### config.mk
export PLATFORM = ihp-sg13g2
export DESIGN_NAME = pipe_stage_reg
export DESIGN_NICKNAME = d
export VERILOG_FILES = /design/src/rtl/pipe_stage_reg.sv
export SDC_FILE = /design/constraint.sdc
export NUM_CORES = 1
export LEC_CHECK = 0
export BUFFER_PORTS_ARGS = -buffer_cell sg13g2_buf_2
export CAP_MARGIN = 20
export CORE_MARGIN = 24
export CORE_UTILIZATION = 55
export DETAILED_ROUTE_END_ITERATION = 12
export PLACE_DENSITY = 0.81
export SLEW_MARGIN = 20
export SYNTH_ARGS = -nofsm -noshare
export SYNTH_HDL_FRONTEND = slang
export SYNTH_SLANG_ARGS = --single-unit
### constraint.sdc
create_clock -name Clk -period 1.97 [get_ports Clk]
set_clock_uncertainty 0.2 [all_clocks]
set_input_delay 0.591 -clock Clk [delete_from_list [all_inputs] [get_ports Clk]]
set_output_delay 0.591 -clock Clk [all_outputs]
set_load 0.02 [all_outputs]
### src/rtl/pipe_stage_reg.sv
// Two-entry skid-buffered pipeline register (main + skid) with valid/ready handshakes, stage enable and flush.
// Optional stall/bubble statistics counters are compiled in with `define PIPE_STAGE_STATS_EN.
module pipe_stage_reg #(
  parameter int unsigned WIDTH      = 272,
  parameter bit          CLEAR_DATA = 1'b1,
  parameter int unsigned CNT_W      = 16
) (
  input  logic             Clk,
  input  logic             Rst_n,
  input  logic             En,
  input  logic             Flush,
  input  logic             in_valid,
  input  logic [WIDTH-1:0] in_data,
  output logic             in_ready,
  output logic             out_valid,
  output logic [WIDTH-1:0] out_data,
  input  logic             out_ready
`ifdef PIPE_STAGE_STATS_EN
  ,
  output logic [CNT_W-1:0] stat_stall,
  output logic [CNT_W-1:0] stat_bubble
`endif
);

  if (WIDTH < 1 || CNT_W < 1) begin : g_param_chk
    $error("pipe_stage_reg: WIDTH and CNT_W must be >= 1");
  end

  // State encoding is {skid_v, main_v}; 2'b10 is unreachable.
  typedef enum logic [1:0] {
    EMPTY = 2'b00,
    ONE   = 2'b01,
    FULL  = 2'b11
  } state_t;

  state_t             state_q, state_d;
  logic [WIDTH-1:0]   main_q, main_d;
  logic [WIDTH-1:0]   skid_q, skid_d;
  logic               main_v, skid_v;
  logic               acc, pop;

  assign main_v    = state_q[0];
  assign skid_v    = state_q[1];
  assign in_ready  = Rst_n && En && !skid_v;
  assign out_valid = main_v && En;
  assign out_data  = main_q;
  assign acc       = in_valid && in_ready;
  assign pop       = out_valid && out_ready;

  always_ff @(posedge Clk or negedge Rst_n) begin
    if (!Rst_n) begin
      state_q <= EMPTY;
      main_q  <= '0;
      skid_q  <= '0;
    end else begin
      state_q <= state_d;
      main_q  <= main_d;
      skid_q  <= skid_d;
    end
  end

  always_comb begin
    state_d = state_q;
    main_d  = main_q;
    skid_d  = skid_q;
    if (Flush) begin
      // Flush wins over En and drops any same-cycle accept or pop.
      state_d = EMPTY;
      if (CLEAR_DATA) begin
        main_d = '0;
        skid_d = '0;
      end
    end else if (En) begin
      case (state_q)
        EMPTY: begin
          if (acc) begin
            state_d = ONE;
            main_d  = in_data;
          end
        end
        ONE: begin
          if (acc && pop) begin
            main_d = in_data;
          end else if (acc) begin
            state_d = FULL;
            skid_d  = in_data;
          end else if (pop) begin
            state_d = EMPTY;
          end
        end
        FULL: begin
          if (pop) begin
            state_d = ONE;
            main_d  = skid_q;
          end
        end
        default: state_d = EMPTY;
      endcase
    end
  end

`ifdef PIPE_STAGE_STATS_EN
  logic [CNT_W-1:0] stall_q, stall_d;
  logic [CNT_W-1:0] bubble_q, bubble_d;

  always_ff @(posedge Clk or negedge Rst_n) begin
    if (!Rst_n) begin
      stall_q  <= '0;
      bubble_q <= '0;
    end else begin
      stall_q  <= stall_d;
      bubble_q <= bubble_d;
    end
  end

  // Saturating counters; Flush intentionally leaves them alone.
  always_comb begin
    stall_d  = stall_q;
    bubble_d = bubble_q;
    if (out_valid && !out_ready && (stall_q != {CNT_W{1'b1}})) begin
      stall_d = stall_q + 1'b1;
    end
    if (En && !main_v && (bubble_q != {CNT_W{1'b1}})) begin
      bubble_d = bubble_q + 1'b1;
    end
  end

  assign stat_stall  = stall_q;
  assign stat_bubble = bubble_q;
`endif

endmodule

* Word-level counts from Yosys, hierarchy flattened
Cells that the tools add are included.
** Cells by class
- Equality and inequality tests :: 8
- Muxes and demuxes :: 18
- Reduce and logical (&&, ||, !) cells :: 15
** Operator list (count)
- 2-to-1 mux 272 bit :: 9
- one-hot mux 272 bit (3 select lines) :: 1
- 2-to-1 mux 2 bit :: 7
- != test 3 bit (second input constant) :: 4
- AND reduction 5 bit :: 2
- logical AND 1 bit :: 6
- one-hot mux 2 bit (3 select lines) :: 1
- nonzero test 2 bit :: 3
- != test 4 bit (second input constant) :: 1
- AND reduction 4 bit :: 1
- nonzero test 4 bit :: 1
- equality test 2 x 1 -> 1 bit (second input constant) :: 1
- equality test 2 bit (second input constant) :: 1
- zero test 2 bit :: 1
- != test 2 bit (second input constant) :: 1
- zero test 1 bit :: 1
** Storage, ports and cells
- Output and inout bits :: 274
- Bits of input ports :: 278
- Register bits after elaboration :: 546

* Longest topological paths before layout
- Word-level depth :: 8
- Depth in mapped cells :: 9
- Mapped depth without buffers :: 4

* Least setup slack after synthesis
Ideal clock, no wire load.
- Path kind :: input to register
- From :: input port En
- To :: register main_q[0] (netlist: out_data[0])
- Setup time :: 0.119 ns
- Path buffers :: 4
- Cell stages on the path :: 8
- Required time :: 1.651 ns
- Path slack :: 0.242 ns
- Data arrival time :: 1.409 ns
- Cell sequence :: nor2b_2 > buf_8 > nand3_1 > a21o_1 > buf_8 > buf_16 > buf_16 > mux2_1
** On the way
- Longest elaborated chain between the ends :: 6
- Elaborated cells between the ends (all ways) :: 11
- Those cells by class :: eq/ne (3); reduce/logical (8)
** RTL lines
- from (decl) :: RTL line 10 : input logic En,
- logical AND 1 bit (2 in a row) :: RTL line 44 : assign in_ready = Rst_n && En && !skid_v;
- logical AND 1 bit :: RTL line 47 : assign acc = in_valid && in_ready;
- logical AND 1 bit :: RTL line 82 : if (acc && pop) begin
- != test 3 bit (no source line)
- AND reduction 5 bit (no source line) *
- to (signal assigned) :: RTL line 57 : main_q <= main_d;
- to (decl) :: RTL line 37 : logic [WIDTH-1:0] main_q, main_d;
Every way passes the cells marked *; elsewhere a longest branch is shown, timed or not.
A chain may end at the register's enable or synchronous reset.

* Final worst setup path
- From :: input port En
- To :: output port in_ready
** On the way
- Longest elaborated chain between the ends :: 2
** RTL lines
- logical AND 1 bit (2 in a row) :: RTL line 44
- to (decl) :: RTL line 14 : output logic in_ready,
No other way between the ends.

==> run_results.csv <==
group,metric,value,unit
cts,clock-sinks,546,
power,irDropWorstVdd,11.4,mV
power,power_switching,4.99,mW
cells_and_area,drive_above_1_share,21.9,%
setup_path,critPathBufInv,2,
setup_path,r2r_cells,8,
die,io-pin-count,552,
cells_and_area,final-instance-count-excl-fill,3595,
power,power_frac_clock,36.9,%
setup_path,arrival,1.05,ns
sta,rsz0062_at_grt,"no",
sta,timing.final.max_slew_violations,0,
sta,relSlewSlack,89.9,%
power,comb_power_share,8.0,%
cts,cts_tree,"built",
sta,hold_viol,0,
setup_path,critPathLaunchType,"input pin",
synth,synth_top_area_share,55.9,%
power,intPower,24.0,mW
route,wl_per_cell,32.6,µm
worst_hold_path,hold_path_class,"register to register",
sta,drv_fanout,1,
placed_design,post-place-ws,-0.175,ns
cells_and_area,final_util,68.2,%
setup_path,cp_common_cell,"buf_2",
cells_and_area,nNetsFinal,3863,
route,ant_nets,0,
cells_and_area,num_antenna_cells,0,
synth,synth_area_leaders,"dfrbpq_1 56%, nand2_1 17%, a21oi_1 10%",
global_routing,globalRoutemetal4Util,0.487,%
worst_hold_path,hold_depth,2,
run_status,status,"finished with violations",
placed_design,portBuffers,551,
global_routing,grt_util_metal3,20.3,%
cts,path_clk_slew,0.03,ns
synth,avgSynthCellArea,17.8,µm²
die,taps,0,
cts,clock_path_buffers,3,
sta,period_needed,1.84,ns
synth,synth-seq-area-share,55.9,%
sta,setup_violations,0,
sta,period_share,93.2,%
worst_hold_path,hold_path_end,"skid_q[66]$_DFFE_PN0P_",
cts,cts_root_buf,"buf_16",
setup_path,reg2reg_from,"state_q[0]$_DFFE_PN0P_",
sta,timing.hold.ws,0.0961,ns
cts,cts_made_buffers,86,
placed_design,post-place-cells,3497,
setup_path,critPathKind,"input pin to output pin",
flow_run,cap_violations,0,
synth,synth_area,47800,µm²
power,power-per-cell-area,495,nW/µm²
cts,clk_latency,0.33,ns
power,p_sw_share,17.2,%
cts,ctsHoldBuffers,0,
placed_design,place_hpwl,92.7,mm
route,vias_per_cell,6.31,
global_routing,grt_usage,12.7,%
setup_path,slowest_delay,0.15,ns
setup_path,crit_required,1.18,ns
setup_path,crit_family,"simple AND/OR/NAND/NOR gates",
placed_design,placed_area,54100,µm²
setup_path,reg2reg_to,"skid_q[121]$_DFFE_PN0P_",
die,rows,77,
cts,cts_setup_buffers,0,
synth,syn_nets,2964,
power,p_total,28.9,mW
cts,cts_max_level,4,
global_routing,grt_pass1_vias,23000,
run_status,violations,"fanout limit",
setup_path,cp_max_fo,5,
global_routing,busiest_layer,"Metal2",
setup_path,r2r_slack,0.27,ns
global_routing,overflow,0,
sta,tightest_slew,0.253,ns
global_routing,antenna_found_initial,0,
synth,synth_common_cells,"1091 x nand2_1, 546 x a21oi_1, 546 x dfrbpq_1",
die,fp.dieH,343,µm
synth,synth_flop_cell,"dfrbpq_1",
die,dieArea,118000,µm²
cells_and_area,synthToLayoutAreaGrowth,22.3,%
route,drt_first_iter_violations,1474,
die,fp.dieW,343,µm
route,via_count,22700,
power,p_seq_share,55.2,%
route,drcViolationCount,0,
cts,cts_resized,0,
synth,synth_warnings,1,
power,p_leak,2180,nW
global_routing,grt_first_pass_wirelength,175,mm
synth,synthCells,2686,
route,drt-pass1-iter-count,5,
synth,ys_types,20,
synth,yosysMostFrequentCell,"nand2_1",
die,coreArea,85800,µm²
worst_hold_path,hold_path.startpoint,"skid_q[66]$_DFFE_PN0P_",
sta,worst_slack,0.133,ns
sta,fmax,0.544,GHz
setup_path,cp_slowest_cell,"nor2b_2",
global_routing,grt_max_degree,17,
placed_design,gp_congestion,0.619,
synth,ys_seq_elements,546,
die,initial_core_util,55.8,%
setup_path,end_kind,"output pin",
setup_path,cp_cell_sequence,"buf_2, nor2b_2, and2_1, buf_2",
synth,yosys.area.top_type,"dfrbpq_1",
cells_and_area,postLayoutCellArea,58500,µm²
global_routing,use_metal2,31.0,%
sta,fin_setup_tns,0,ns
route,routed_wl,117,mm
-- sequential cells by signal (all words and copies together), names as in the netlist --
register / count
out_data: 272
skid_q: 272
state_q: 2
-- how the worst max path moves through the flow --
stage | cells past startpoint | to | slack [ns] | startpoint
3_3_place_gp | 8 | out_data[244]$_DFFE_PN0P_ | -0.008 | En
2_1_floorplan | 8 | out_data[0]$_DFFE_PN0P_ | 0.24 | En
6_report | 4 | in_ready | 0.13 | En
3_5_place_dp | 9 | skid_q[137]$_DFFE_PN0P_ | -0.18 | En
5_1_grt | 9 | skid_q[121]$_DFFE_PN0P_ | 0.09 | En
4_1_cts | 4 | in_ready | 0.13 | En
-- routing by layer --
layer / part of all wire [%] / wire length, µm / vias up
Metal1: - / - / 11100
Metal5: 0.034 / 40 / -
Metal3: 45 / 53000 / 754
Metal4: 4.2 / 4910 / 8
Metal2: 51 / 59400 / 10800
-- kinds of logic after synthesis --
kind of cell / synth area share [%]
AO/OA/AOI/OAI: 10.4
buffers and inverters: 6.55
flip-flops: 55.9
multiplexers: 10.3
AND/OR/NAND/NOR: 16.8
-- layout by cell type, fill, tap and decap left out, drive strengths merged --
cell	netlist	final
inv	1	1
nand4	1	1
dfrbpq	546	546
nand2b	2	2
mux2	272	272
a221oi	1	1
nand2	1091	1091
and4	1	1
and2	3	3
buf	217	1126
nand3	1	1
nor2	1	1
a21oi	546	546
a21o	1	1
nor2b	2	2
-- area by class of cell --
type	count	area, µm²
fillers	3707	27300
flip-flops and latches	546	26700
multi-input cells	1922	17900
repair buffers	1028	9370
clock buffers	98	4450
inverters	1	5.44
-- power groups by stage --
stage                     Clock (mW)  Combinational (mW)  Sequential [mW]
after floorplan                    0               0.919             16.3
after global placement             0                2.22             16.1
after detailed placement           0                2.28             16.1
after CTS                       10.7                2.30             16.0
after global routing            11.1                2.45             16.0
final                           10.7                2.30             16.0
-- worst min-delay path, stage by stage (launching register included) --
cell and delay [ns]:
dfrbpq_1 0.17, nand2_1 0.03, a21oi_1 0.05
Power figures use the tool's default switching activity.
